`src/rtl/tpu_mac_pkg.sv`:
```
// Shared constants and element helpers for the matrix-MAC front end.
// A 64-bit word is a 2x2 matrix of 16-bit unsigned elements, row-major from bit 0.
package tpu_mac_pkg;

  localparam int BYTE_W     = 8;
  localparam int WORD_BYTES = 8;
  localparam int ELEM_W     = 16;
  localparam int WORD_W     = 64;
  localparam int CNT_W      = $clog2(WORD_BYTES);

  // Element (r,c) lives at bits [16*(2r+c)+15 : 16*(2r+c)].
  function automatic logic [ELEM_W-1:0] get_elem(input logic [WORD_W-1:0] word,
                                                 input int unsigned r,
                                                 input int unsigned c);
    return word[ELEM_W*(2*r+c) +: ELEM_W];
  endfunction

endpackage

```
`src/rtl/byte_word_assembler.sv`:
```
// Collects eight input bytes little-endian into one word and publishes it as matrix_b,
// with a one-cycle word_done pulse following the edge that completes the word.
module byte_word_assembler
  import tpu_mac_pkg::*;
(
  input  logic              clk,
  input  logic              rst,
  input  logic [BYTE_W-1:0] datos_in,
  input  logic              wr_strobe,
  output logic [WORD_W-1:0] matrix_b,
  output logic              word_done
);

  logic [CNT_W-1:0]  byte_cnt;
  logic [WORD_W-1:0] asm_word;
  logic [WORD_W-1:0] asm_next;

  // Word as it will look once the current byte lands; feeds matrix_b on the last byte.
  always_comb begin
    asm_next = asm_word;
    asm_next[BYTE_W*byte_cnt +: BYTE_W] = datos_in;
  end

  always_ff @(posedge clk) begin
    if (!rst) begin
      byte_cnt  <= '0;
      asm_word  <= '0;
      matrix_b  <= '0;
      word_done <= 1'b0;
    end else begin
      word_done <= 1'b0;
      if (wr_strobe) begin
        asm_word <= asm_next;
        byte_cnt <= byte_cnt + 1'b1;
        if (byte_cnt == CNT_W'(WORD_BYTES - 1)) begin
          matrix_b  <= asm_next;
          word_done <= 1'b1;
        end
      end
    end
  end

endmodule

```
`src/rtl/tpu_mac_core.sv`:
```
// Matrix-MAC front end: byte stream -> alternating A/B 2x2 operands -> A x B,
// accumulated element-wise into acc_out. All element arithmetic is mod 2^16.
module tpu_mac_core
  import tpu_mac_pkg::*;
(
  input  logic              clk,
  input  logic              rst,
  input  logic [BYTE_W-1:0] datos_in,
  input  logic              ena_write,
  input  logic              enable_accu,
  input  logic              clear,
  output logic [WORD_W-1:0] matrix_a,
  output logic [WORD_W-1:0] matrix_b,
  output logic [WORD_W-1:0] product,
  output logic [WORD_W-1:0] acc_out,
  output logic              word_done,
  output logic              a_loaded
);

  // Low 16 bits of a sum of products depend only on the low 16 bits of each term,
  // so evaluating in the 16-bit element width equals full-width then truncate.
  function automatic logic [ELEM_W-1:0] mac_elem(input logic [ELEM_W-1:0] a0,
                                                 input logic [ELEM_W-1:0] b0,
                                                 input logic [ELEM_W-1:0] a1,
                                                 input logic [ELEM_W-1:0] b1);
    return a0 * b0 + a1 * b1;
  endfunction

  function automatic logic [ELEM_W-1:0] wrap_add(input logic [ELEM_W-1:0] x,
                                                 input logic [ELEM_W-1:0] y);
    return x + y;
  endfunction

  logic wr_d;
  logic acc_d;
  logic wr_strobe;
  logic acc_strobe;

  assign wr_strobe  = ena_write & ~wr_d;
  assign acc_strobe = enable_accu & ~acc_d;

  always_ff @(posedge clk) begin
    if (!rst) begin
      wr_d  <= 1'b0;
      acc_d <= 1'b0;
    end else begin
      wr_d  <= ena_write;
      acc_d <= enable_accu;
    end
  end

  byte_word_assembler u_asm (
    .clk       (clk),
    .rst       (rst),
    .datos_in  (datos_in),
    .wr_strobe (wr_strobe),
    .matrix_b  (matrix_b),
    .word_done (word_done)
  );

  // Odd-numbered words become A; the following even-numbered word stays in matrix_b as B.
  always_ff @(posedge clk) begin
    if (!rst) begin
      matrix_a <= '0;
      a_loaded <= 1'b0;
    end else if (word_done) begin
      if (!a_loaded) begin
        matrix_a <= matrix_b;
        a_loaded <= 1'b1;
      end else begin
        a_loaded <= 1'b0;
      end
    end
  end

  always_comb begin
    product = '0;
    for (int unsigned r = 0; r < 2; r++) begin
      for (int unsigned c = 0; c < 2; c++) begin
        product[ELEM_W*(2*r+c) +: ELEM_W] = mac_elem(get_elem(matrix_a, r, 0),
                                                     get_elem(matrix_b, 0, c),
                                                     get_elem(matrix_a, r, 1),
                                                     get_elem(matrix_b, 1, c));
      end
    end
  end

  // Clear wins over a coincident accumulate; no carry crosses element boundaries.
  always_ff @(posedge clk) begin
    if (!rst) begin
      acc_out <= '0;
    end else if (clear) begin
      acc_out <= '0;
    end else if (acc_strobe) begin
      for (int unsigned e = 0; e < 4; e++) begin
        acc_out[ELEM_W*e +: ELEM_W] <= wrap_add(acc_out[ELEM_W*e +: ELEM_W],
                                                product[ELEM_W*e +: ELEM_W]);
      end
    end
  end

endmodule

```
`config.mk`:
```
export PLATFORM = asap7
export DESIGN_NAME = tpu_mac_core
export DESIGN_NICKNAME = d
export VERILOG_FILES = /design/src/rtl/tpu_mac_pkg.sv /design/src/rtl/byte_word_assembler.sv /design/src/rtl/tpu_mac_core.sv
export SDC_FILE = /design/constraint.sdc
export NUM_CORES = 2
export LEC_CHECK = 0
export BUFFER_PORTS_ARGS = -buffer_cell BUFx2_ASAP7_75t_R
export CORE_UTILIZATION = 60
export CORNER = WC
export CTS_CLUSTER_DIAMETER = 8
export DETAILED_ROUTE_END_ITERATION = 8
export PLACE_DENSITY_LB_ADDON = 0.12
export SETUP_SLACK_MARGIN = 30.0
export SKIP_CTS_REPAIR_TIMING = 1
export SYNTH_ARGS = -nofsm -noshare
export SYNTH_HDL_FRONTEND = slang
export SYNTH_SLANG_ARGS = --single-unit
```
`constraint.sdc`:
```
# times in ps, capacitances in fF
create_clock -name clk -period 2050 [get_ports clk]
set_input_delay 0 -clock clk [delete_from_list [all_inputs] [get_ports clk]]
set_output_delay 0 -clock clk [all_outputs]
set_load 2 [all_outputs]
```
# Word-level counts from Yosys, hierarchy flattened
# Cells that the tools add are included.
[classes] n_addsub=10 mul=8 div_mod_pow=0 magnitude_cmp=0 n_eq_ne=1 shift=2 muxes=3 bitwise_logic=6 n_reduce_logical=4
[ops] cell="$add A16 B16 Y16" count=8
[ops] cell="$mul A16 B16 Y16" count=8
[ops] cell="$bwmux W64" count=1
[ops] cell="$shift A8 B34 Y64 const A" count=1
[ops] cell="$shiftx A8 B34 Y64" count=1
[ops] cell="$neg A6 Y34" count=1
[ops] cell="$reduce_and A2 Y1" count=3
[ops] cell="$not A1 Y1" count=4
[ops] cell="$add A3 B1 Y3 const B" count=1
[ops] cell="$eq A3 B3 Y1 const B" count=1
[ops] cell="$and A1 B1 Y1" count=2
[ops] cell="$mux W1" count=2
[ops] cell="$reduce_or A2 Y1" count=1
[word_totals] ff_bits=263 latch_bits=0 mem_bits_rw=0 romBits=0 in_bits=13 out_inout_bits=258 elab_cells=43 n_memories=0

# Logic depth before layout (Yosys ltp)
[logic_depth] depth_word=3 depth_mapped=35 depth_no_buf=31

# Modules after synthesis
# From an unflattened synthesis, not the netlist that was laid out.
[hier_totals] cells_unflattened=6094 hier_area_um2=692.127
[by_module_without_submodules] module="tpu_mac_core" n_inst=1 cells_per_inst=5443 area_each_um2=609.254 seq_area_each_um2=38.200
[by_module_without_submodules] module="byte_word_assembler" n_inst=1 cells_per_inst=651 area_each_um2=82.873 seq_area_each_um2=36.158

# Worst setup path after synthesis
# OpenSTA, ideal clock, no wires.
[synth_timing] kind="flip-flop to flip-flop" start="register matrix_a[32]" end="register acc_out[62]" setup_time_ps=10.1 arrival_ps=1727.1 required_time_ps=2039.9 slack_ps=312.8 stages_incl_launch_ff=30 path_buffers=4 period_less_slack_ps=1737.2 cell_sequence="DFFHQNx1 BUFx2 BUFx2 BUFx2 BUFx2 NOR2x1 FAx1 INVx1 FAx1 INVx1 FAx1 OR3x1 INVx1 FAx1 INVx1 FAx1 XOR2x2 FAx1 FAx1 INVx1 FAx1 FAx1 MAJx2 MAJx2 MAJx2 MAJx2 MAJx2 AO21x1 OA211x2 OR3x1"
[synth_via] elab_chain_len=3
[synth_rtl] element="start: declaration" line="tpu_mac_core.sv:12" rtl="output logic [WORD_W-1:0] matrix_a,"
[synth_rtl] element="start signal: assignment" line="tpu_mac_core.sv:68" rtl="matrix_a <= matrix_b;"
[synth_rtl] element="$mul A16 B16 Y16" line="tpu_mac_core.sv:26" rtl="return a0 * b0 + a1 * b1;"
[synth_rtl] element="$add A16 B16 Y16" line="tpu_mac_core.sv:26"
[synth_rtl] element="via product[55]" line="tpu_mac_core.sv:14" rtl="output logic [WORD_W-1:0] product,"
[synth_rtl] element="$add A16 B16 Y16" line="tpu_mac_core.sv:31" rtl="return x + y;"
[synth_rtl] element="end signal: indexed assignment" line="tpu_mac_core.sv:96" rtl="acc_out[ELEM_W*e +: ELEM_W] <= wrap_add(acc_out[ELEM_W*e +: ELEM_W],"
[synth_rtl] element="end: declaration" line="tpu_mac_core.sv:15" rtl="output logic [WORD_W-1:0] acc_out,"
# The timed path passes the listed nets, and every way through them passes these cells.
# A chain may end at the register's enable or synchronous reset.

# Worst setup path in the final report
[layout_timing] start="register u_asm.matrix_b[52]" end="output product[31]"
[layout_via] elab_chain_len=2
[layout_rtl] element="start: declaration" line="byte_word_assembler.sv:10" rtl="output logic [WORD_W-1:0] matrix_b,"
[layout_rtl] element="start signal: assignment" line="byte_word_assembler.sv:36" rtl="matrix_b <= asm_next;"
[layout_rtl] element="$mul A16 B16 Y16" line="tpu_mac_core.sv:26"
[layout_rtl] element="$add A16 B16 Y16" line="tpu_mac_core.sv:26"
[layout_rtl] element="end: declaration" line="tpu_mac_core.sv:14"
# No other way between the ends.

==> flow_metrics.tcl <==
set metrics [dict create \
    tritoncts "done" \
    slew_violations 0 \
    syn_to_final_growth_pct 3.08 \
    post-route-drc-count 0 \
    die_area_mm2 0.00122 \
    fillers 6190 \
    grt_pass1_wl_um 25600 \
    num_rows 121 \
    cp_slowest_cell "DFFHQNx2" \
    clk_latency_ps 166 \
    m3_usage 0.346 \
    h-tree-depth 1 \
    yosys.area.top_type "FAx1" \
    m4_usage 0.0615 \
    syn_nets 6540 \
    synth.top_cell.area_share 0.230 \
    max_slew_margin 0.0910 \
    cp_max_fo 17 \
    cp-start-kind "flop" \
    end_kind "output pin" \
    wl_um 17800 \
    hold_ws_ps 5.45 \
    drive_above_1_share 0.336 \
    via_count 46600 \
    clock.fmax_mhz 550 \
    ant_nets 0 \
    first_iter_violations 1443 \
    synthTopCellsByArea "FAx1, NOR2x1, DFFHQNx1, XNOR2x2, INVx1" \
    hold_viol 0 \
    intPower_w 0.000226 \
    p_sw_frac 0.254 \
    path_cells "BUFx2 > NOR2x1 > FAx1 > INVx1 > FAx1 > NOR2x1 > FAx1 > INVx1 > FAx1 > INVx1 > FAx1 > INVx1 > FAx1 > INVx1 > FAx1 > AND2x2 > MAJx2 > OR3x1 > OA221x2 > MAJx2 > MAJx2 > XNOR2x1 > XNOR2x2 > BUFx2" \
    dpl-instance-area_um2 648 \
    gr-usage-m2 0.397 \
    die_h_um 34.9 \
    drv_cap 0 \
    crit_path_frequent_cell "FAx1" \
    yosysWarnings 1 \
    cts_buffer_depth 3 \
    syn_avg_cell_area_um2 0.112 \
    grt_busiest_layer "M2" \
    required_ps 2050 \
    die_w_um 34.9 \
    ff2ff_setup_slack_ps 263 \
    cts_buffers 30 \
    skew_ps 27.1 \
    wl_per_cell_um 2.93 \
    dr.pass1.iters 6 \
    syn_inst 5796 \
    outcome "complete, no violations" \
    ys_seq_elements 255 \
    fin_nets 6485 \
    overflow 0 \
    ys_dominant_reg_cell "DFFHQNx1" \
    root_buffer "BUFx8" \
    worstSetupPathType "reg2out" \
    coreArea_mm2 0.00107 \
    min_path_type "in2reg" \
    grt_setup_unrepaired "false" \
    worstMarginPinSlew_ps 291 \
    async_flop_share 0 \
    pwr-share-comb 0.065 \
    grt_max_degree 96 \
    io_buffers 270 \
    tns_ps 0 \
    yosysUniqueCellTypes 45 \
    clock_sinks 255 \
    slowest_delay_ps 171 \
    cp.arrival_ps 1818 \
    p_seq_frac 0.380 \
    clk_pin_slew_ps 24 \
    setup_viol 0 \
    vdd_ir_drop_max_mv 0.888 \
    viasPerCell 7.67 \
    gp_congestion 0.656 \
    netlist_area_um2 650 \
    post-route-cell-area_um2 670 \
    clock_power_share 0.555 \
    p_sw_w 0.0000800 \
    grt_pass1_vias 41600 \
    diodes 0 \
    fin_crit_ps 1818 \
    place_hpwl_um 14100 \
    ys_seq_area_frac 0.114 \
    power_density_mw_per_mm2 471 \
    initial_core_util 0.605 \
    num_io_pins 271 \
    fin_crit_sh 0.887 \
    grt_usage 0.171 \
    leakage_nw 9710 \
]
-- synth_stat cells (8+ instances only) --
| master | instances |
|---|---|
| XNOR2x2 | 415 |
| OAI22x1 | 35 |
| OA221x2 | 10 |
| BUFx4f | 9 |
| OAI21x1 | 58 |
| AO22x1 | 11 |
| AO32x1 | 8 |
| OR4x1 | 50 |
| INVx1 | 1309 |
| AOI21x1 | 18 |
| BUFx6f | 8 |
| AND3x1 | 61 |
| AO21x1 | 84 |
| OR2x2 | 234 |
| NAND2x1 | 112 |
| BUFx2 | 489 |
| XOR2x2 | 173 |
| FAx1 | 731 |
| XNOR2x1 | 42 |
| MAJx2 | 122 |
| BUFx3 | 42 |
| OA22x2 | 12 |
| OA211x2 | 246 |
| DFFHQNx1 | 255 |
| OA21x2 | 63 |
| NOR2x1 | 960 |
| OR3x1 | 135 |
| AND2x2 | 65 |
-- state kept, by name, indices dropped and copies added (netlist names) --
register	cells
u_asm.matrix_b	64
u_asm.word_done	1
wr_d	1
u_asm.asm_word	56
acc_d	1
a_loaded	1
u_asm.byte_cnt	3
acc_out	64
matrix_a	64
-- metrics by stage --
stage	util	std cells	total power (W)	setup slack [ps]
floorplan	-	5796	0.000142	313
global placement	0.603	5953	0.000143	298
detailed placement	0.603	5953	0.000143	279
CTS	0.620	6009	0.000314	232
global route	0.624	6068	0.000321	160
finish	0.624	6068	0.000315	232
-- cell type report --
class | instances | area (µm²) | area share
clock buffers | 37 | 11.2 | 0.0168
clock inverters | 19 | 6.23 | 0.00929
inverters | 1314 | 57.6 | 0.0859
multi-input cells | 3677 | 476 | 0.711
flip-flops and latches | 255 | 75.2 | 0.112
well taps | 303 | 8.84 | 0.0132
repair buffers | 463 | 34.6 | 0.0516
-- final timing paths --
check | from | depth (start not counted) | end
max | u_asm.matrix_b[52] | 24 | product[31]
min | rst | 4 | matrix_a[3]
max reg2reg | u_asm.matrix_b[20] | 26 | acc_out[31]
min reg2reg | u_asm.asm_word[13] | 1 | u_asm.matrix_b[13]
-- layer usage --
metal | routed length (µm) | part of all wire
M7 | 0 | 0
M6 | 14 | 0.00079
M5 | 600 | 0.034
M4 | 2860 | 0.16
M3 | 8580 | 0.48
M2 | 5710 | 0.32
-- layout by cell type, fill, tap and decap left out, drive strengths merged, types with 65 or more instances in the layout --
cell type	n
AND2	66
AND3	65
AO21	84
BUF	500
DFFHQN	255
FA	731
INV	1318
MAJ	122
NAND2	112
NOR2	961
OA211	246
OR2	234
OR3	135
XNOR2	457
XOR2	173
-- critical path: cells and delay by family (launching register included) --
kind	cells	cell delay, ps
AO/OA/AOI/OAI	1	62
XOR/XNOR	2	87
adder cells (fa/ha/maj)	10	787
buffers and inverters	7	321
flip-flops	1	171
AND/OR/NAND/NOR	4	214
-- kinds of logic (layout without fill, tap and decap cells) --
| group | count (synthesis) | in the layout | synth area share |
|---|---|---|---|
| AOI/OAI and AO/OA | 561 | 561 | 0.101 |
| adders and majority gates | 853 | 853 | 0.254 |
| and+or+nand+nor | 1633 | 1633 | 0.222 |
| DFF | 255 | 255 | 0.114 |
| buffers and inverters | 1864 | 1833 | 0.153 |
| xor gates and xnor gates | 630 | 630 | 0.156 |
-- power by group through the flow --
stage | clock network, W | logic (W) | registers [W]
6_report | 0.000175 | 0.0000206 | 0.000120
5_1_grt | 0.000180 | 0.0000212 | 0.000120
4_1_cts | 0.000175 | 0.0000192 | 0.000120
3_5_place_dp | 0 | 0.0000192 | 0.000124
3_3_place_gp | 0 | 0.0000191 | 0.000124
2_1_floorplan | 0 | 0.0000188 | 0.000124
(Power assumes the default switching activity.)
